The PDK used here is ASAP7 with modified .lib files: the timing, capacitance and power values were changed, while the .lef, .gds and wire RC files are unchanged. All results below are for the modified .lib, and differ from what the original PDK gives.

[src/rtl/mem_arbiter_pkg.sv]
// Shared types for the memory arbiter: bus word, RAM status encoding and
// arbiter FSM states (the latter also used when decoding traces).
package mem_arbiter_pkg;

    localparam int WORD_BITS = 32;

    typedef logic [WORD_BITS-1:0] word_t;

    typedef enum logic [1:0] {
        FREE   = 2'd0,
        BUSY   = 2'd1,
        ACCESS = 2'd2,
        ERROR  = 2'd3
    } ramstate_t;

    typedef enum logic [1:0] {
        IDLE   = 2'd0,
        IGRANT = 2'd1,
        DGRANT = 2'd2
    } arb_state_t;

endpackage

[src/rtl/mem_arbiter_if.sv]
// Cache-side and RAM-side handshake bundle for the memory arbiter.
// slave = arbiter view, master = environment (caches + RAM) view.
interface mem_arbiter_if;
    import mem_arbiter_pkg::*;

    logic      iREN;
    word_t     iaddr;
    logic      iwait;
    word_t     iload;

    logic      dREN;
    logic      dWEN;
    word_t     daddr;
    word_t     dstore;
    logic      dwait;
    word_t     dload;

    logic      ramREN;
    logic      ramWEN;
    word_t     ramaddr;
    word_t     ramstore;
    word_t     ramload;
    ramstate_t ramstate;

    modport slave (
        input  iREN, iaddr, dREN, dWEN, daddr, dstore, ramload, ramstate,
        output iwait, iload, dwait, dload, ramREN, ramWEN, ramaddr, ramstore
    );

    modport master (
        output iREN, iaddr, dREN, dWEN, daddr, dstore, ramload, ramstate,
        input  iwait, iload, dwait, dload, ramREN, ramWEN, ramaddr, ramstore
    );

endinterface

[src/rtl/mem_arbiter.sv]
// Arbitrates icache fills and dcache reads/writes onto one RAM port.
// Data side has priority; dcount bounds icache starvation to DBURST_MAX grants.
module mem_arbiter
    import mem_arbiter_pkg::*;
#(
    parameter int DBURST_MAX = 4,
    parameter int WORD_W     = 32
) (
    input  logic            CLK,
    input  logic            RST,
    mem_arbiter_if.slave    bus
);

    localparam int                CNT_W      = $clog2(DBURST_MAX + 1);
    localparam logic [CNT_W-1:0]  DCOUNT_MAX = CNT_W'(DBURST_MAX);
    localparam logic [WORD_W-1:0] ZERO_WORD  = {WORD_W{1'b0}};

    arb_state_t        state_r;
    arb_state_t        state_next_s;
    logic [CNT_W-1:0]  dcount_r;
    logic [CNT_W-1:0]  dcount_next_s;

    logic              dreq_s;
    logic              access_s;
    logic              iwait_s;
    logic              dwait_s;
    logic              ram_ren_s;
    logic              ram_wen_s;
    logic [WORD_W-1:0] ramaddr_s;
    logic [WORD_W-1:0] ramstore_s;
    logic [WORD_W-1:0] iload_s;
    logic [WORD_W-1:0] dload_s;

    assign dreq_s   = bus.dREN | bus.dWEN;
    assign access_s = (bus.ramstate == ACCESS);

    // Grant state and fairness counter registers.
    always_ff @(posedge CLK) begin
        if (RST) begin
            state_r  <= IDLE;
            dcount_r <= {CNT_W{1'b0}};
        end else begin
            state_r  <= state_next_s;
            dcount_r <= dcount_next_s;
        end
    end

    // Next-state selection, fairness update and per-state output decode.
    always_comb begin
        state_next_s  = state_r;
        dcount_next_s = dcount_r;
        iwait_s       = 1'b1;
        dwait_s       = 1'b1;
        ram_ren_s     = 1'b0;
        ram_wen_s     = 1'b0;
        ramaddr_s     = ZERO_WORD;
        ramstore_s    = ZERO_WORD;
        iload_s       = ZERO_WORD;
        dload_s       = ZERO_WORD;

        case (state_r)
            IDLE: begin
                if (!bus.iREN) begin
                    dcount_next_s = {CNT_W{1'b0}};
                end else begin
                    dcount_next_s = dcount_r;
                end

                if (dreq_s && bus.iREN && (dcount_r == DCOUNT_MAX)) begin
                    state_next_s = IGRANT;
                end else if (dreq_s) begin
                    state_next_s = DGRANT;
                end else if (bus.iREN) begin
                    state_next_s = IGRANT;
                end else begin
                    state_next_s = IDLE;
                end
            end

            IGRANT: begin
                // A dropped request abandons the transfer without a completion.
                if (!bus.iREN) begin
                    state_next_s = IDLE;
                end else begin
                    ram_ren_s = 1'b1;
                    ramaddr_s = bus.iaddr;
                    if (access_s) begin
                        iwait_s       = 1'b0;
                        iload_s       = bus.ramload;
                        dcount_next_s = {CNT_W{1'b0}};
                        state_next_s  = IDLE;
                    end else begin
                        state_next_s  = IGRANT;
                    end
                end
            end

            DGRANT: begin
                if (!dreq_s) begin
                    state_next_s = IDLE;
                end else begin
                    ram_wen_s  = bus.dWEN;
                    ram_ren_s  = bus.dREN & ~bus.dWEN;
                    ramaddr_s  = bus.daddr;
                    ramstore_s = bus.dstore;
                    if (access_s) begin
                        dwait_s      = 1'b0;
                        dload_s      = bus.dWEN ? ZERO_WORD : bus.ramload;
                        state_next_s = IDLE;
                        if (bus.iREN && (dcount_r != DCOUNT_MAX)) begin
                            dcount_next_s = dcount_r + CNT_W'(1);
                        end else begin
                            dcount_next_s = dcount_r;
                        end
                    end else begin
                        state_next_s = DGRANT;
                    end
                end
            end

            default: begin
                state_next_s  = IDLE;
                dcount_next_s = {CNT_W{1'b0}};
            end
        endcase
    end

    assign bus.iwait    = iwait_s;
    assign bus.dwait    = dwait_s;
    assign bus.ramREN   = ram_ren_s;
    assign bus.ramWEN   = ram_wen_s;
    assign bus.ramaddr  = ramaddr_s;
    assign bus.ramstore = ramstore_s;
    assign bus.iload    = iload_s;
    assign bus.dload    = dload_s;

endmodule

[src/flat_wrapper.sv]
// flat-port wrapper written by rule: the top's interface ports become plain ports
module mem_arbiter_flat import mem_arbiter_pkg::*;
#(
    parameter int DBURST_MAX = 4,
    parameter int WORD_W     = 32
)
  (CLK, RST, bus_iREN, bus_iaddr, bus_dREN, bus_dWEN, bus_daddr, bus_dstore, bus_ramload, bus_ramstate, bus_iwait, bus_iload, bus_dwait, bus_dload, bus_ramREN, bus_ramWEN, bus_ramaddr, bus_ramstore);
  mem_arbiter_if bus_i ();
  input  logic CLK;
  input  logic RST;
  input wire logic [$bits(bus_i.iREN)-1:0] bus_iREN;
  input wire logic [$bits(bus_i.iaddr)-1:0] bus_iaddr;
  input wire logic [$bits(bus_i.dREN)-1:0] bus_dREN;
  input wire logic [$bits(bus_i.dWEN)-1:0] bus_dWEN;
  input wire logic [$bits(bus_i.daddr)-1:0] bus_daddr;
  input wire logic [$bits(bus_i.dstore)-1:0] bus_dstore;
  input wire logic [$bits(bus_i.ramload)-1:0] bus_ramload;
  input wire logic [$bits(bus_i.ramstate)-1:0] bus_ramstate;
  output wire logic [$bits(bus_i.iwait)-1:0] bus_iwait;
  output wire logic [$bits(bus_i.iload)-1:0] bus_iload;
  output wire logic [$bits(bus_i.dwait)-1:0] bus_dwait;
  output wire logic [$bits(bus_i.dload)-1:0] bus_dload;
  output wire logic [$bits(bus_i.ramREN)-1:0] bus_ramREN;
  output wire logic [$bits(bus_i.ramWEN)-1:0] bus_ramWEN;
  output wire logic [$bits(bus_i.ramaddr)-1:0] bus_ramaddr;
  output wire logic [$bits(bus_i.ramstore)-1:0] bus_ramstore;
  assign bus_i.iREN = bus_iREN;
  assign bus_i.iaddr = bus_iaddr;
  assign bus_i.dREN = bus_dREN;
  assign bus_i.dWEN = bus_dWEN;
  assign bus_i.daddr = bus_daddr;
  assign bus_i.dstore = bus_dstore;
  assign bus_i.ramload = bus_ramload;
  assign bus_i.ramstate = bus_ramstate;
  assign bus_iwait = bus_i.iwait;
  assign bus_iload = bus_i.iload;
  assign bus_dwait = bus_i.dwait;
  assign bus_dload = bus_i.dload;
  assign bus_ramREN = bus_i.ramREN;
  assign bus_ramWEN = bus_i.ramWEN;
  assign bus_ramaddr = bus_i.ramaddr;
  assign bus_ramstore = bus_i.ramstore;
  mem_arbiter #(.DBURST_MAX(DBURST_MAX), .WORD_W(WORD_W)) u_core (.CLK(CLK), .RST(RST), .bus(bus_i));
endmodule
[config.mk]
export PLATFORM = asap7
export DESIGN_NAME = mem_arbiter_flat
export DESIGN_NICKNAME = d
export VERILOG_FILES = /design/src/rtl/mem_arbiter_pkg.sv /design/src/rtl/mem_arbiter_if.sv /design/src/rtl/mem_arbiter.sv /design/src/flat_wrapper.sv
export SDC_FILE = /design/constraint.sdc
export NUM_CORES = 1
export LEC_CHECK = 0
export BUFFER_PORTS_ARGS = -buffer_cell BUFx3_ASAP7_75t_R
export CAP_MARGIN = 20
export CORE_MARGIN = 2.5
export CORE_UTILIZATION = 35
export CORNER = TC
export CTS_CLUSTER_DIAMETER = 5
export DETAILED_ROUTE_END_ITERATION = 10
export HOLD_SLACK_MARGIN = 6.0
export PLACE_DENSITY = 0.95
export RECOVER_POWER = 100
export SKIP_LAST_GASP = 1
export SLEW_MARGIN = 10
export SYNTH_ARGS = -nofsm -noshare
export SYNTH_HDL_FRONTEND = slang
export SYNTH_SLANG_ARGS = --single-unit
export TC_NLDM_LIB_FILES = /design/modified/asap7sc7p5t_AO_RVT_TT_nldm_211120.lib /design/modified/asap7sc7p5t_INVBUF_RVT_TT_nldm_220122.lib /design/modified/asap7sc7p5t_OA_RVT_TT_nldm_211120.lib /design/modified/asap7sc7p5t_SIMPLE_RVT_TT_nldm_211120.lib /design/modified/asap7sc7p5t_SEQ_RVT_TT_nldm_220123.lib
[constraint.sdc]
# times in ps, capacitances in fF
create_clock -name CLK -period 830 [get_ports CLK]
set_input_delay 124.5 -clock CLK [delete_from_list [all_inputs] [get_ports CLK]]
set_output_delay 124.5 -clock CLK [all_outputs]
set_load 5 [all_outputs]
[asap7_excerpts/config.mk]
# Some lines of asap7/config.mk
# The design's config.mk overrides what is set with ?=.
export DONT_USE_CELLS          = *x1p*_ASAP7* *xp*_ASAP7*
export DONT_USE_CELLS          += SDF* ICG*
export IO_PLACER_H             ?= M4
export IO_PLACER_V             ?= M5
export MIN_ROUTING_LAYER       ?= M2
export MIN_CLK_ROUTING_LAYER   ?= M4
export MAX_ROUTING_LAYER       ?= M7
[asap7_excerpts/tech.lef]
# Some lines of asap7/lef/asap7_tech_1x_201209.lef
LAYER M2
  TYPE ROUTING ;
  DIRECTION HORIZONTAL ;
  WIDTH 0.018 ;
  PITCH 0.045 0.036 ;
END M2
LAYER M3
  TYPE ROUTING ;
  DIRECTION VERTICAL ;
  PITCH 0.036 ;
  WIDTH 0.018 ;
END M3
LAYER M4
  TYPE ROUTING ;
  DIRECTION HORIZONTAL ;
  PITCH 0.048 ;
  WIDTH 0.024 ;
END M4
LAYER M5
  TYPE ROUTING ;
  DIRECTION VERTICAL ;
  PITCH 0.048 ;
  WIDTH 0.024 ;
END M5
LAYER M6
  TYPE ROUTING ;
  DIRECTION HORIZONTAL ;
  PITCH 0.064 ;
  WIDTH 0.032 ;
END M6
LAYER M7
  TYPE ROUTING ;
  DIRECTION VERTICAL ;
  PITCH 0.064 ;
  WIDTH 0.032 ;
  TYPE ROUTING ;
  DIRECTION VERTICAL ;
END M7
# Some lines of asap7/lef/asap7sc7p5t_28_R_1x_220121a.lef
SITE asap7sc7p5t
  CLASS CORE ;
  SIZE 0.054 BY 0.270 ;
END asap7sc7p5t
[asap7_excerpts/setRC.tcl]
# Some lines of asap7/setRC.tcl
# Resistance in kohm and capacitance in fF, per um of wire. Final timing uses extracted values instead.
set_layer_rc -layer M2 -resistance 4.62311E-02 -capacitance 1.84542E-01
set_layer_rc -layer M3 -resistance 3.63251E-02 -capacitance 1.53955E-01
set_layer_rc -layer M4 -resistance 2.03083E-02 -capacitance 1.89434E-01
set_layer_rc -layer M5 -resistance 1.93005E-02 -capacitance 1.71593E-01
set_layer_rc -layer M6 -resistance 1.18619E-02 -capacitance 1.76146E-01
set_layer_rc -layer M7 -resistance 1.25311E-02 -capacitance 1.47030E-01
set_wire_rc -signal -resistance 3.23151E-02 -capacitance 1.73323E-01
set_wire_rc -clock -resistance 5.13971E-02 -capacitance 1.44549E-01
[asap7_excerpts/modified/cells.lib]
/* modified .lib: these are not the original PDK's values */
/* An excerpt, not the whole library; the values are the modified ones that the flow read. It holds,
   for a selection of cell families, the type with the most instances after synthesis of run 1. It
   also covers part of the worst setup path after synthesis of run 1. Some of that path's arcs have
   their delay table, with only the index points near the path's slews and loads. Where several
   tables fit an arc's edges, the slowest sets its delay; tables that set no delay on this path are
   left out. Further tables are examples, with their first few index points only. All files have the
   units and conditions of the first. Other cells, attributes and tables are omitted. */
/* /design/modified/asap7sc7p5t_AO_RVT_TT_nldm_211120.lib (modified) */
library (asap7sc7p5t_AO_RVT_TT_nldm_211120) {
  delay_model : table_lookup;
  capacitive_load_unit (1,ff);
  leakage_power_unit : "1pW";
  time_unit : "1ps";
  voltage_unit : "1V";
  input_threshold_pct_fall : 50;
  input_threshold_pct_rise : 50;
  nom_voltage : 0.7;
  output_threshold_pct_fall : 50;
  output_threshold_pct_rise : 50;
  slew_lower_threshold_pct_fall : 10;
  slew_lower_threshold_pct_rise : 10;
  slew_upper_threshold_pct_fall : 90;
  slew_upper_threshold_pct_rise : 90;
  lu_table_template (delay_template_7x7_x1) {
    variable_1 : input_net_transition;
    variable_2 : total_output_net_capacitance;
  }
  power_lut_template (power_template_7x7_x1) {
    variable_1 : input_transition_time;
    variable_2 : total_output_net_capacitance;
  }
  cell (AO32x1_ASAP7_75t_R) {
    area : 0.11664;
    leakage_power () {
      value : 126.085;
    }
    pin (Y) {
      direction : output;
      function : "(A1 * A2 * A3) + (B1 * B2)";
      timing () {
        related_pin : "A3";
        timing_sense : positive_unate;
        timing_type : combinational;
        when : "(A1 * A2 * B1 * !B2)";
        cell_fall (delay_template_7x7_x1) {
          index_1 ("20, 40, 80");
          index_2 ("0.72, 1.44");
          values ( \
            "26.797, 29.52", \
            "30.8747, 33.5996", \
            "37.4773, 40.3425" \
          );
        }
      }
      internal_power () {
        related_pin : "B2";
        when : "(!A1 * !A2 * !A3 * B1)";
        rise_power (power_template_7x7_x1) {
          index_1 ("5, 10");
          index_2 ("0.72, 1.44, 2.88");
          values ( \
            "0.108897, 0.112847, 0.116916", \
            "0.106222, 0.110126, 0.114298" \
          );
        }
      }
    }
    pin (A1) {
      direction : input;
      capacitance : 0.447135;
      rise_capacitance : 0.443675;
      fall_capacitance : 0.447135;
    }
    pin (A2) {
      direction : input;
      capacitance : 0.371016;
      rise_capacitance : 0.371016;
      fall_capacitance : 0.367732;
    }
    pin (A3) {
      direction : input;
      capacitance : 0.414141;
      rise_capacitance : 0.414141;
      fall_capacitance : 0.410335;
    }
    pin (B1) {
      direction : input;
      capacitance : 0.394315;
      rise_capacitance : 0.394315;
      fall_capacitance : 0.394303;
    }
    pin (B2) {
      direction : input;
      capacitance : 0.357008;
      rise_capacitance : 0.357008;
      fall_capacitance : 0.351972;
    }
  }
}
/* /design/modified/asap7sc7p5t_INVBUF_RVT_TT_nldm_220122.lib (modified) */
library (asap7sc7p5t_INVBUF_RVT_TT_nldm_211120) {
  lu_table_template (delay_template_7x7_x1) {
    variable_1 : input_net_transition;
    variable_2 : total_output_net_capacitance;
  }
  power_lut_template (power_template_7x7_x1) {
    variable_1 : input_transition_time;
    variable_2 : total_output_net_capacitance;
  }
  cell (BUFx2_ASAP7_75t_R) {
    area : 0.0729;
    leakage_power () {
      value : 181.447;
    }
    pin (Y) {
      direction : output;
      function : "A";
      timing () {
        related_pin : "A";
        timing_sense : positive_unate;
        timing_type : combinational;
        cell_fall (delay_template_7x7_x1) {
          index_1 ("5, 10, 20, 40");
          index_2 ("2.88, 5.76, 11.52");
          values ( \
            "29.0489, 36.1537, 49.2192", \
            "31.3533, 38.4589, 51.5252", \
            "36.2058, 43.2209, 56.4249", \
            "45.1192, 52.2527, 65.3716" \
          );
        }
      }
      internal_power () {
        related_pin : "A";
        rise_power (power_template_7x7_x1) {
          index_1 ("5, 10");
          index_2 ("1.44, 2.88");
          values ( \
            "0.137296, 0.143862", \
            "0.134417, 0.140438" \
          );
        }
      }
    }
    pin (A) {
      direction : input;
      capacitance : 0.731962;
      rise_capacitance : 0.731962;
      fall_capacitance : 0.731895;
    }
  }
  cell (BUFx3_ASAP7_75t_R) {
    area : 0.08748;
    pin (Y) {
      direction : output;
      function : "A";
      timing () {
        related_pin : "A";
        timing_sense : positive_unate;
        timing_type : combinational;
        cell_fall (delay_template_7x7_x1) {
          index_1 ("10, 20");
          index_2 ("2.88, 5.76");
          values ( \
            "27.7646, 32.8369", \
            "32.7191, 37.7633" \
          );
        }
      }
    }
    pin (A) {
      direction : input;
      capacitance : 0.862538;
      rise_capacitance : 0.862538;
      fall_capacitance : 0.862505;
    }
  }
  cell (INVx1_ASAP7_75t_R) {
    area : 0.04374;
    leakage_power () {
      value : 76.7382;
    }
    pin (Y) {
      direction : output;
      function : "!A";
      timing () {
        related_pin : "A";
        timing_sense : negative_unate;
        timing_type : combinational;
        cell_rise (delay_template_7x7_x1) {
          index_1 ("5, 10");
          index_2 ("0.72, 1.44, 2.88");
          values ( \
            "5.45665, 7.77459, 12.3046", \
            "6.87249, 9.17656, 13.6772" \
          );
        }
      }
    }
    pin (A) {
      direction : input;
      capacitance : 0.756312;
      rise_capacitance : 0.756312;
      fall_capacitance : 0.755969;
    }
  }
}
/* /design/modified/asap7sc7p5t_OA_RVT_TT_nldm_211120.lib (modified) */
library (asap7sc7p5t_OA_RVT_TT_nldm_211120) {
  lu_table_template (delay_template_7x7_x1) {
    variable_1 : input_net_transition;
    variable_2 : total_output_net_capacitance;
  }
  cell (OA21x2_ASAP7_75t_R) {
    area : 0.10206;
    leakage_power () {
      value : 272.068;
    }
    pin (Y) {
      direction : output;
      function : "(A1 * B) + (A2 * B)";
      timing () {
        related_pin : "A1";
        timing_sense : positive_unate;
        timing_type : combinational;
        cell_rise (delay_template_7x7_x1) {
          index_1 ("5, 10, 20");
          index_2 ("1.44, 2.88, 5.76");
          values ( \
            "16.4072, 19.2759, 24.255", \
            "17.5902, 20.457, 25.4299", \
            "20.1652, 22.9884, 27.97" \
          );
        }
      }
    }
    pin (A1) {
      direction : input;
      capacitance : 0.571325;
      rise_capacitance : 0.563559;
      fall_capacitance : 0.571325;
    }
    pin (A2) {
      direction : input;
      capacitance : 0.602438;
      rise_capacitance : 0.601442;
      fall_capacitance : 0.602438;
    }
    pin (B) {
      direction : input;
      capacitance : 0.589834;
      rise_capacitance : 0.589834;
      fall_capacitance : 0.582064;
    }
  }
}
/* /design/modified/asap7sc7p5t_SIMPLE_RVT_TT_nldm_211120.lib (modified) */
library (asap7sc7p5t_SIMPLE_RVT_TT_nldm_211120) {
  lu_table_template (delay_template_7x7_x1) {
    variable_1 : input_net_transition;
    variable_2 : total_output_net_capacitance;
  }
  power_lut_template (power_template_7x7_x1) {
    variable_1 : input_transition_time;
    variable_2 : total_output_net_capacitance;
  }
  cell (AND3x1_ASAP7_75t_R) {
    area : 0.08748;
    leakage_power () {
      value : 134.011;
    }
    pin (Y) {
      direction : output;
      function : "(A * B * C)";
      timing () {
        related_pin : "A";
        timing_sense : positive_unate;
        timing_type : combinational;
        cell_rise (delay_template_7x7_x1) {
          index_1 ("5, 10, 20");
          index_2 ("0.72, 1.44, 2.88");
          values ( \
            "15.9893, 18.7505, 23.4726", \
            "16.9353, 19.731, 24.3988", \
            "19.0275, 21.7428, 26.4567" \
          );
        }
      }
      internal_power () {
        related_pin : "C";
        rise_power (power_template_7x7_x1) {
          index_1 ("5, 10, 20");
          index_2 ("0.72, 1.44");
          values ( \
            "0.0634589, 0.066227", \
            "0.0613721, 0.0640134", \
            "0.0582956, 0.0606921" \
          );
        }
      }
    }
    pin (A) {
      direction : input;
      capacitance : 0.784374;
      rise_capacitance : 0.783506;
      fall_capacitance : 0.784374;
    }
    pin (B) {
      direction : input;
      capacitance : 0.73551;
      rise_capacitance : 0.73551;
      fall_capacitance : 0.719664;
    }
    pin (C) {
      direction : input;
      capacitance : 0.734546;
      rise_capacitance : 0.734546;
      fall_capacitance : 0.717238;
    }
  }
  cell (NAND2x1_ASAP7_75t_R) {
    area : 0.08748;
    leakage_power () {
      value : 112.22;
    }
    pin (Y) {
      direction : output;
      function : "(!A) + (!B)";
      timing () {
        related_pin : "A";
        timing_sense : negative_unate;
        timing_type : combinational;
        cell_rise (delay_template_7x7_x1) {
          index_1 ("5, 10, 20");
          index_2 ("0.72, 1.44, 2.88");
          values ( \
            "7.67905, 9.87256, 14.1509", \
            "8.94845, 11.214, 15.478", \
            "11.6555, 13.8783, 18.1952" \
          );
        }
      }
    }
    pin (A) {
      direction : input;
      capacitance : 1.0991;
      rise_capacitance : 1.0991;
      fall_capacitance : 1.05891;
    }
    pin (B) {
      direction : input;
      capacitance : 1.09927;
      rise_capacitance : 1.09762;
      fall_capacitance : 1.09927;
    }
  }
  cell (NOR2x2_ASAP7_75t_R) {
    area : 0.1458;
    leakage_power () {
      value : 324.969;
    }
    pin (Y) {
      direction : output;
      function : "(!A * !B)";
      timing () {
        related_pin : "A";
        timing_sense : negative_unate;
        timing_type : combinational;
        cell_rise (delay_template_7x7_x1) {
          index_1 ("5, 10, 20");
          index_2 ("1.44, 2.88");
          values ( \
            "11.6867, 15.271", \
            "13.5556, 17.1631", \
            "16.5035, 20.5329" \
          );
        }
      }
    }
    pin (A) {
      direction : input;
      capacitance : 2.39418;
      rise_capacitance : 2.30967;
      fall_capacitance : 2.39418;
    }
    pin (B) {
      direction : input;
      capacitance : 2.54303;
      rise_capacitance : 2.54303;
      fall_capacitance : 2.53396;
    }
  }
  cell (OR2x2_ASAP7_75t_R) {
    area : 0.08748;
    leakage_power () {
      value : 265.829;
    }
    pin (Y) {
      direction : output;
      function : "(A) + (B)";
      timing () {
        related_pin : "A";
        timing_sense : positive_unate;
        timing_type : combinational;
        cell_fall (delay_template_7x7_x1) {
          index_1 ("5, 10");
          index_2 ("2.88, 5.76");
          values ( \
            "30.7343, 37.262", \
            "32.3035, 38.8471" \
          );
        }
      }
    }
    pin (A) {
      direction : input;
      capacitance : 0.689135;
      rise_capacitance : 0.673823;
      fall_capacitance : 0.689135;
    }
    pin (B) {
      direction : input;
      capacitance : 0.708239;
      rise_capacitance : 0.708239;
      fall_capacitance : 0.7066;
    }
  }
}
/* /design/modified/asap7sc7p5t_SEQ_RVT_TT_nldm_220123.lib (modified) */
library (asap7sc7p5t_SEQ_RVT_TT_nldm_220123) {
  lu_table_template (delay_template_7x7) {
    variable_1 : input_net_transition;
    variable_2 : total_output_net_capacitance;
  }
  cell (DFFHQNx1_ASAP7_75t_R) {
    area : 0.2916;
    leakage_power () {
      value : 277.982;
    }
    pin (QN) {
      direction : output;
      function : "IQN";
      timing () {
        related_pin : "CLK";
        timing_sense : non_unate;
        timing_type : rising_edge;
        cell_rise (delay_template_7x7) {
          index_1 ("5, 10");
          index_2 ("0.72, 1.44");
          values ( \
            "62.8267, 69.3564", \
            "65.1391, 71.6762" \
          );
        }
      }
    }
    pin (CLK) {
      direction : input;
      capacitance : 0.427262;
      rise_capacitance : 0.42702;
      fall_capacitance : 0.427262;
    }
    pin (D) {
      direction : input;
      capacitance : 0.50294;
      rise_capacitance : 0.50294;
      fall_capacitance : 0.500135;
    }
    ff (IQN,IQNN) {
      clocked_on : "CLK";
      next_state : "!D";
    }
  }
}
The following results are with the modified .lib, not the original.
After elaboration in Yosys (flattened, before gate mapping)
Index checks and enable logic that the tools add are counted.
Widths: inputs -> output; s select.
{ "word_totals": {"register_bits": 5, "inputBits": 135, "output_inout_bits": 132, "elab_cells": 59} }
{ "classes": {"n_addsub": 1, "n_eq_ne": 11, "muxes": 37, "bitwise": 3, "reduce_logical": 5} }
{ "op_table": {"columns": ["operator", "n"], "rows": [
  ["$mux 32", 11],
  ["$pmux 32 s2", 1],
  ["$mux 3", 6],
  ["$mux 1", 11],
  ["$mux 2", 5],
  ["$pmux 3 s3", 1],
  ["$ne 2x1->1 const B", 4],
  ["$pmux 2 s3", 1],
  ["$reduce_and 6->1", 1],
  ["$eq 2x2->1 const B", 2],
  ["$ne 2x2->1 const B", 2],
  ["$add 3x1->3 const B", 1],
  ["$eq 3x3->1 const B", 1],
  ["$logic_and 1x1->1", 3],
  ["$ne 3x3->1 const B", 1],
  ["$eq 2x1->1 const B", 1],
  ["$logic_not 2->1", 1],
  ["$pmux 1 s2", 1],
  ["$and 1x1->1", 1],
  ["$not 1->1", 1],
  ["$or 1x1->1", 1]
]} }

Logic depth before layout (Yosys ltp)
Gate-level depths: netlist of run 1.
{ "depth": {"word_depth": 6, "ltp_mapped": 7, "mapped_depth_nobuf": 5} }

Worst setup path after synthesis of run 1
No wires, ideal clock.
{ "synth_timing": {"path_type": "input to output", "start": "in bus_dREN", "end": "out bus_ramaddr[11]", "arrival_ps": 294.7, "required_ps": 705.5, "setup_slack_ps": 410.8, "cell_stages": 5, "n_path_buf": 3, "cell_sequence": "OR2x2 -> BUFx3 -> BUFx2 -> AO32x1 -> BUFx2"} }
{ "synth_between": {"elab_chain_len": 3} }
{ "synth_rtl": {"columns": ["item", "line_no", "source"], "rows": [
  ["start, declared", "flat_wrapper.sv:13", "input wire logic [$bits(bus_i.dREN)-1:0] bus_dREN;"],
  ["$or 1x1->1", "mem_arbiter.sv:34", "assign dreq_s = bus.dREN | bus.dWEN;"],
  ["$mux 32", "mem_arbiter.sv:99", "if (!dreq_s) begin"],
  ["$pmux 32 s2", "mem_arbiter.sv:61", "case (state_r)"],
  ["end, declared", "flat_wrapper.sv:25", "output wire logic [$bits(bus_i.ramaddr)-1:0] bus_ramaddr;"]
]} }
Every way passes these cells.

Worst setup path after layout of run 1
{ "layout_timing": {"start": "reg u_core.state_r[0]", "end": "out bus_ramaddr[21]"} }
{ "layout_between": {"elab_chain_len": 2, "elab_cells_between_ends": 3, "cone_classes": "eq/ne (2); mux (1)"} }
{ "layout_rtl": {"columns": ["item", "line_no", "source"], "rows": [
  ["start, declared", "mem_arbiter.sv:18", "arb_state_t state_r;"],
  ["start signal, assigned", "mem_arbiter.sv:43", "state_r <= state_next_s;"],
  ["$eq 2x2->1 / $eq 2x1->1 (equally long branches)", "mem_arbiter.sv:61", null],
  ["$pmux 32 s2 (*)", "mem_arbiter.sv:61", null]
]} }
Every way passes the cells marked *; elsewhere a longest branch is shown, timed or not.

Cells and area after synthesis of run 1, for the excerpt's cell types
{ "synth_cell_usage": {"columns": ["cell", "n", "total_area_um2"], "rows": [
  ["AND3x1", 100, 8.748],
  ["BUFx2", 59, 4.301],
  ["AO32x1", 34, 3.966],
  ["INVx1", 10, 0.437],
  ["NAND2x1", 6, 0.525],
  ["DFFHQNx1", 5, 1.458],
  ["BUFx3", 5, 0.437],
  ["OR2x2", 3, 0.262],
  ["OA21x2", 2, 0.204],
  ["NOR2x2", 1, 0.146],
  ["types not in the excerpt (12)", 20, 2.216],
  ["all cells", 245, 22.701]
]} }

Worst setup path after synthesis of run 1, arc by arc
No wires, ideal clock.
{ "synth_path_start": {"path_type": "input to output", "input_arrival_ps": 124.5} }
{ "synth_arcs": {"columns": ["cell", "pins", "edges", "input_transition_ps", "output_load_fF", "arc_delay_ps", "out_arrival_ps"], "rows": [
  ["OR2x2", "A to Y", "fall to fall", 0.0, 2.91, 29.2, 153.7],
  ["BUFx3", "A to Y", "fall to fall", 18.5, 5.39, 36.4, 190.1],
  ["BUFx2", "A to Y", "fall to fall", 22.6, 4.10, 40.4, 230.5],
  ["AO32x1", "A3 to Y", "fall to fall", 25.0, 0.73, 27.9, 258.3],
  ["BUFx2", "A to Y", "fall to fall", 9.6, 5.00, 36.4, 294.7]
]} }
{ "synth_path_end": {"arrival_ps": 294.7, "required_ps": 705.5, "setup_slack_ps": 410.8} }

The following results are with the modified .lib, not the original.
==> flow_summary.ini, run 1 <==
[logic_synthesis]
yosys_warnings = 1
yosysMostFrequentCell = AND3x1
synth_comb_area_leader = simple AND/OR/NAND/NOR gates
yosys.area_share.simple = 0.491
ys_seq_elements = 5
synth_compound_area_frac = 0.202
synth_top_area_frac = 0.385
syn_area_per_cell_um2 = 0.0927
synth.distinct_cells = 22
yosys.area_share.adder = 0
synth_commonest_cells = 100 x AND3x1, 59 x BUFx2, 34 x AO32x1
async_flop_share = 0
synthesis.area_um2 = 22.7
synth_area_leaders = AND3x1 39%, BUFx2 19%, AO32x1 17%
synthFlopType = DFFHQNx1
syn-num-nets = 380
netlist_instances = 245
ys_seq_area_frac = 0.0642
yosysTopAreaCell = AND3x1
synth-xor-area-share = 0

[setup_path]
path_class = reg2out
path_cells = NOR2x1 -> BUFx2 -> AO32x1 -> BUFx2
crit_top_cell = BUFx2
cp_max_fo = 38
cp.arrival_ps = 570
end_kind = primary output
crit_family = buffers and inverters
crit_buf_inv = 2
cpPeakStageDelay_ps = 162
cp.required_ps = 706
start_kind = flop
critPathSlowestCell = NOR2x1

[timing]
finalCritPeriodShare = 0.837
setup_ws_ps = 135
report.final.slew_viol_count = 0
slew_headroom = 0.0942
hold_viol = 0
rsz0062_at_grt = no
setup_violations = 0
fin_crit_ps = 695
worstMarginPinSlew_ps = 290
fin_skew_ps = 2.66
max_freq_mhz = 1440
finalHoldWorstSlack_ps = 91.7
finalSetupTns_ps = 0

[placed_design]
placed_cells = 505
place_area_um2 = 42.8
place_congestion = 0.599
io_buffers = 266
dp.final_hpwl_mm = 1.41
dpl_worst_slack_ps = 289

[floorplanning]
die_h_um = 13.1
ios = 267
fp.dieW_um = 13.1
fp-row-count = 29
dieArea_um2 = 170
core_area_um2 = 62.6
initial_core_util = 0.363

[finish]
fill_cells = 441
multi_input_area_um2 = 15.7
num-nets-final = 587
seqCellArea_um2 = 1.46
drive_gt1_frac = 0.630
syn_to_final_growth_pct = 81.1
instances_no_fill = 509
insertedDiodeCount = 0
final_area_um2 = 41.1

[clocking]
root_buffer = BUFx2
postCtsSetupBuffers = 0
ctsResizeCount = 0
cts_tree = done
clk_pin_slew_ps = 15
postCtsHoldBufs = 0
cts_made_buffers = 3
insertion_delay_ps = 52
htreeDepth = 1
cts_buffer_depth = 2
cts.sinks = 5

[routing]
route.vias.total = 3527
wl_mm = 1.60
antenna_left = 0
drcViolationCount = 0
avgViaCountPerCell = 6.93
detailedRoute.firstPassIterationCount = 3
detail_route.wl_per_cell_um = 3.15
drt_first_iter_violations = 136

[power_and_ir_drop]
ir_worst_vdd_mv = 0.356
power.density_nw_per_um2 = 1420
p_leak_nw = 59.1

[global_route]
grt_use_total = 0.104
grt_pass1_vias = 3187
grt_pass1_wl_mm = 2.13
grt.overflow.total = 0
grt_start_max_net_pins = 69

[run]
maxCapViolCount = 0

[run_status]
status = finished clean

[hold_path]
hold_class = reg2reg
## logic make-up (layout without fill, tap and decap cells)
| group | after synthesis | count (layout) |
|---|---|---|
| and+or+nand+nor | 124 | 124 |
| buffers and inverters | 77 | 283 |
| AOI/OAI and AO/OA | 39 | 39 |
| DFF | 5 | 5 |
## sequential cells by signal (all words and copies together) (netlist names)
name,cells
u_core.dcount_r,3
u_core.state_r,2
## power breakdown
part / switching, mW / internal, mW / total [mW]
sequential: 0.000417 / 0.00729 / 0.00771
combinational: 0.0260 / 0.0177 / 0.0438
clock: 0.00305 / 0.00377 / 0.00682
## per-stage QoR
stage	power, mW	utilization
5_1_grt	0.0604	0.657
6_report	0.0583	0.657
3_5_place_dp	0.0537	0.684
2_1_floorplan	0.0346	-
3_3_place_gp	0.0533	0.684
4_1_cts	0.0605	0.689
## worst paths after layout
check,startpoint,end,slack [ps],cells past startpoint
max,u_core.state_r[0]$_SDFF_PP0_,bus_ramaddr[21],135,4
min,u_core.dcount_r[1]$_SDFFE_PP0P_,u_core.dcount_r[1]$_SDFFE_PP0P_,92,2
min reg2reg,u_core.dcount_r[1]$_SDFFE_PP0P_,u_core.dcount_r[1]$_SDFFE_PP0P_,92,2
max reg2reg,u_core.state_r[0]$_SDFF_PP0_,u_core.dcount_r[0]$_SDFFE_PP0P_,538,4
## routing by layer
layer / wire (um) / share of wire / GRT usage / up-vias
M1: - / - / - / 1303
M2: 421 / 0.26 / 0.158 / 1643
M3: 620 / 0.39 / 0.186 / 368
M4: 268 / 0.17 / 0.0830 / 213
M5: 293 / 0.18 / 0.0963 / 0
M6: 0 / 0 / 0 / 0
M7: 0 / 0 / 0 / -
## cells in the final DEF, fill, tap and decap left out, types with 2 or more instances in the layout
cell type  count
BUFx2        136
BUFx3        136
AND3x1       100
AO32x1        34
INVx1         10
NAND2x1        6
DFFHQNx1       5
AND2x2         3
OR2x2          3
AND4x1         3
OA21x2         2
OR4x1          2
OR3x1          2
AND5x1         2
## tightest hold or removal path, delay by kind of cell (launching register included)
family,cells,cell delay [ps]
DFF,1,79
and+or+nand+nor,1,18
AOI/OAI and AO/OA,1,14
## final cells by class
cell class,instances,area share
multi-input cells,163,0.381
inverters,11,0.0121
clock buffers,4,0.00709
flip-flops and latches,5,0.0355
well taps,58,0.0411
repair buffers,268,0.523
Power figures use the tool's default switching activity.
==> inputs of run 2 (changes only) <==
Settings changed: CORE_UTILIZATION 35 to 29, PLACE_DENSITY 0.95 to 0.85.
Clock period 830 ps to 606 ps, I/O delays scaled along.
The following results are with the modified .lib, not the original.
==> flow_summary.ini, run 2 (synthesis gave the netlist of run 1 again) <==
[run_status]
status = finished with violations
violations = slew limit

[timing]
finalCritPeriodShare = 0.911
hold_viol = 0
rsz0062_at_grt = no
setup_violations = 0
max_freq_mhz = 1810
slew_headroom = -0.0207
report.final.slew_viol_count = 39
finalSetupTns_ps = 0
fin_skew_ps = 2.65
worstMarginPinSlew_ps = 327
fin_crit_ps = 552

[finish]
insertedDiodeCount = 0
instances_no_fill = 516
final_common_cell = BUFx2
largest_reg_flops = 3
reg_top3 = u_core.dcount_r (3), u_core.state_r (2)
drive_gt1_frac = 0.633
layout_common_cells = 136 x BUFx2, 135 x BUFx3, 100 x AND3x1, 34 x AO32x1, 10 x INVx1
regMostFlops = u_core.dcount_r
final_util = 0.546
num-nets-final = 588
fill_cells = 501
syn_to_final_growth_pct = 83.0

[routing]
detail_route.wl_per_cell_um = 2.95
dr_wl_m4_um = 274
wl_mm = 1.52
route.vias.total = 3514
drt_first_iter_violations = 195
drcViolationCount = 0
detailedRoute.firstPassIterationCount = 4
antenna_left = 0
route.m3.wl_um = 621
avgViaCountPerCell = 6.81
m2_length_um = 423

[clocking]
cts_made_buffers = 3
root_buffer = BUFx2
htreeDepth = 1
postCtsHoldBufs = 0
insertion_delay_ps = 53
cts_buffer_depth = 2
clk_pin_slew_ps = 18
ctsResizeCount = 0
cts.sinks = 5
cts_tree = done
postCtsSetupBuffers = 0

[global_route]
grt_pass1_wl_mm = 2.10
grt_use_total = 0.0881
grt.overflow.total = 0
grt_pass1_vias = 3197
grt_start_max_net_pins = 68

[floorplanning]
fp-row-count = 32
ios = 267
fp.dieW_um = 13.8
die_h_um = 13.8
initial_core_util = 0.299
core_area_um2 = 76.0
dieArea_um2 = 192

[placed_design]
placed_cells = 512
place_congestion = 0.557
io_buffers = 266
dp.final_hpwl_mm = 1.33

[setup_path]
reg2reg_to = u_core.dcount_r[0]$_SDFFE_PP0P_
cp.required_ps = 515
path_class = reg2out
start_kind = flop
r2r-start = u_core.state_r[0]$_SDFF_PP0_
worst-r2r-setup-slack_ps = 219
cp.arrival_ps = 461
r2r_cells = 5
cp_max_fo = 67
end_kind = primary output

[hold_path]
min_from = bus_iREN
hold_class = in2reg
holdPathStages = 2
worstHoldEndpoint = u_core.state_r[0]$_SDFF_PP0_

[power_and_ir_drop]
ir_worst_vdd_mv = 0.443
power_uw = 80.9
power.density_nw_per_um2 = 1950
p_leak_nw = 59.8

[run]
maxCapViolCount = 0
-- run 2: cell types whose count changed in the layout (fill, tap and decap cells not counted) --
cell | before | now
NOR2x1 | 1 | 0
BUFx6f | 0 | 2
BUFx3 | 136 | 135
NOR2x2 | 0 | 1
-- run 2: routing by layer --
layer	GRT usage	vias to the layer above	share of wire
M6	0	0	0
M2	0.135	1644	0.28
M1	-	1305	-
M5	0.0633	0	0.13
M3	0.157	384	0.41
M7	0	-	0
M4	0.0850	181	0.18
-- run 2: worst max-delay path by stage --
stage,start,endpoint,slack (ps),cells after the start
after floorplan,u_core.state_r[1]$_SDFF_PP0_,bus_ramaddr[11],252,6
after global placement,u_core.state_r[0]$_SDFF_PP0_,bus_ramREN,152,4
after detailed placement,u_core.state_r[0]$_SDFF_PP0_,bus_ramREN,142,4
after CTS,u_core.state_r[0]$_SDFF_PP0_,bus_ramREN,83,4
after global routing,u_core.state_r[0]$_SDFF_PP0_,bus_ramaddr[29],38,4
final,u_core.state_r[0]$_SDFF_PP0_,bus_ramaddr[28],54,4
-- run 2: area by class of cell --
type | instances | area (um2) | share of cell area
repair buffers | 269 | 21.7 | 0.523
flip-flops and latches | 5 | 1.46 | 0.0351
clock buffers | 4 | 0.292 | 0.00702
well taps | 64 | 1.87 | 0.0449
multi-input cells | 163 | 15.7 | 0.378
inverters | 11 | 0.496 | 0.0119
-- run 2: where the power goes --
| part | internal (mW) | total (mW) | switching (mW) | leakage, nW |
|---|---|---|---|---|
| registers | 0.00995 | 0.0105 | 0.000587 | 1.34 |
| clock network | 0.00518 | 0.00995 | 0.00477 | 0.363 |
| logic | 0.0247 | 0.0605 | 0.0357 | 58.1 |
| total | 0.0398 | 0.0809 | 0.0411 | 59.8 |
-- run 2: metrics by stage --
step | setup WS, ps | hold WS, ps | area, um2
finish | 53.6 | 63.2 | 41.6
floorplan | 252 | 87.3 | 22.7
detailed placement | 142 | 91.3 | 43.2
CTS | 83.2 | 62.0 | 43.5
global route | 38.2 | 60.9 | 41.6
global placement | 152 | 90.5 | 43.2
-- run 2: worst max-delay path, stage by stage, from the launching register on --
cell,delay [ps]
DFFHQNx1,129
AND2x2,28
BUFx2,133
AO32x1,44
BUFx2,39
==> inputs of run 3 (changes only) <==
Settings changed: BUFFER_PORTS_ARGS -buffer_cell BUFx3_ASAP7_75t_R to unset, CORE_UTILIZATION 29 to 48, DONT_BUFFER_PORTS set to 1, PLACE_DENSITY 0.85 to 0.74.
The following results are with the modified .lib, not the original.
==> flow_summary.ini, run 3 (synthesis gave the netlist of run 1 again) <==
[global_route]
grt.overflow.total = 0
grt_pass1_vias = 1943
grt_use_total = 0.0915
grt_start_max_net_pins = 68
grt_pass1_wl_mm = 1.53

[clocking]
postCtsHoldBufs = 0
cts_made_buffers = 3
root_buffer = BUFx2
ctsResizeCount = 0
cts_tree = done
clk_pin_slew_ps = 16
postCtsSetupBuffers = 0
insertion_delay_ps = 53
cts_buffer_depth = 2
cts.sinks = 5
htreeDepth = 1

[timing]
fin_skew_ps = 2.30
finalCritPeriodShare = 0.853
rsz0062_at_grt = no
hold_viol = 0
fin_crit_ps = 517
report.final.slew_viol_count = 0
slew_headroom = 0.0578
finalSetupTns_ps = 0
setup_violations = 0
max_freq_mhz = 1930
worstMarginPinSlew_ps = 302
finalHoldWorstSlack_ps = 34.0

[routing]
detail_route.wl_per_cell_um = 5.32
drt_first_iter_violations = 68
detailedRoute.firstPassIterationCount = 4
route.m3.wl_um = 371
antenna_left = 0
route.vias.total = 2386
avgViaCountPerCell = 10.3
dr_wl_m4_um = 374
m2_length_um = 249
drcViolationCount = 0
wl_mm = 1.23

[floorplanning]
die_h_um = 11.9
core_area_um2 = 44.1
fp-row-count = 24
fp.dieW_um = 11.9
initial_core_util = 0.515
ios = 267
dieArea_um2 = 141

[power_and_ir_drop]
p_leak_nw = 19.8
ir_worst_vdd_mv = 0.556
power.density_nw_per_um2 = 2760

[finish]
insertedDiodeCount = 0
syn_to_final_growth_pct = -14.4
num-nets-final = 320
final_util = 0.441
largest_reg_flops = 3
drive_gt1_frac = 0.0978
layout_common_cells = 100 x AND3x1, 34 x AO32x1, 10 x INVx1, 6 x NAND2x1
final_common_cell = AND3x1
reg_top3 = u_core.dcount_r (3), u_core.state_r (2)
regMostFlops = u_core.dcount_r

[setup_path]
cp.arrival_ps = 426
start_kind = flop
end_kind = primary output
cp_max_fo = 67
path_class = reg2out
cp.required_ps = 515

[placed_design]
io_buffers = 0
place_congestion = 0.596
dp.final_hpwl_mm = 1.10

[run_status]
status = finished clean

[run]
maxCapViolCount = 0

[hold_path]
hold_class = in2reg
==> run 3: cell count changes in the layout (fill, tap and decap cells not counted), sizes merged <==
cell  before  now
BUF      273    5
==> run 3: path summary, 6_finish.rpt <==
check                                        from                               to  slack, ps  cells past startpoint
setup / recovery     u_core.state_r[0]$_SDFF_PP0_                  bus_ramaddr[22]         89                      3
hold / removal                           bus_iREN     u_core.state_r[0]$_SDFF_PP0_         34                      1
setup reg to reg     u_core.state_r[0]$_SDFF_PP0_  u_core.dcount_r[0]$_SDFFE_PP0P_        226                      5
hold reg to reg   u_core.dcount_r[1]$_SDFFE_PP0P_  u_core.dcount_r[1]$_SDFFE_PP0P_         92                      2
==> run 3: report_power, final <==
group / internal [mW] / total [mW] / switching [mW]
sequential: 0.00997 / 0.0106 / 0.000585
combinational: 0.00653 / 0.0336 / 0.0270
clock: 0.00517 / 0.00954 / 0.00437
==> run 3: final cells by class <==
| cell class | instances | area [um2] |
|---|---|---|
| Multi-Input combinational cell | 163 | 15.7 |
| Timing Repair Buffer | 1 | 0.0729 |
| Inverter | 11 | 0.496 |
| Tap cell | 48 | 1.40 |
| Fill cell | 237 | 24.7 |
| Clock buffer | 4 | 0.292 |
| Sequential cell | 5 | 1.46 |
==> run 3: critical path, stage by stage (launching register included) <==
cell and delay, ps:
DFFHQNx1 129, AND2x2 28, BUFx2 128, AO32x1 60
==> run 3: metrics by stage <==
stage | power, mW | instances | setup WS, ps | area (um2)
6_report | 0.0537 | 232 | 89.1 | 19.4
5_1_grt | 0.0553 | 232 | 84.0 | 19.4
4_1_cts | 0.0536 | 232 | 102 | 19.4
3_5_place_dp | 0.0444 | 228 | 160 | 19.2
3_3_place_gp | 0.0441 | 228 | 169 | 19.2
2_1_floorplan | 0.0474 | 245 | 252 | 22.7
==> run 3: per-layer routing <==
metal,up-vias,GRT usage
M7,-,0
M5,2,0.0824
M3,391,0.129
M6,2,0
M4,149,0.146
M1,769,-
M2,1073,0.115
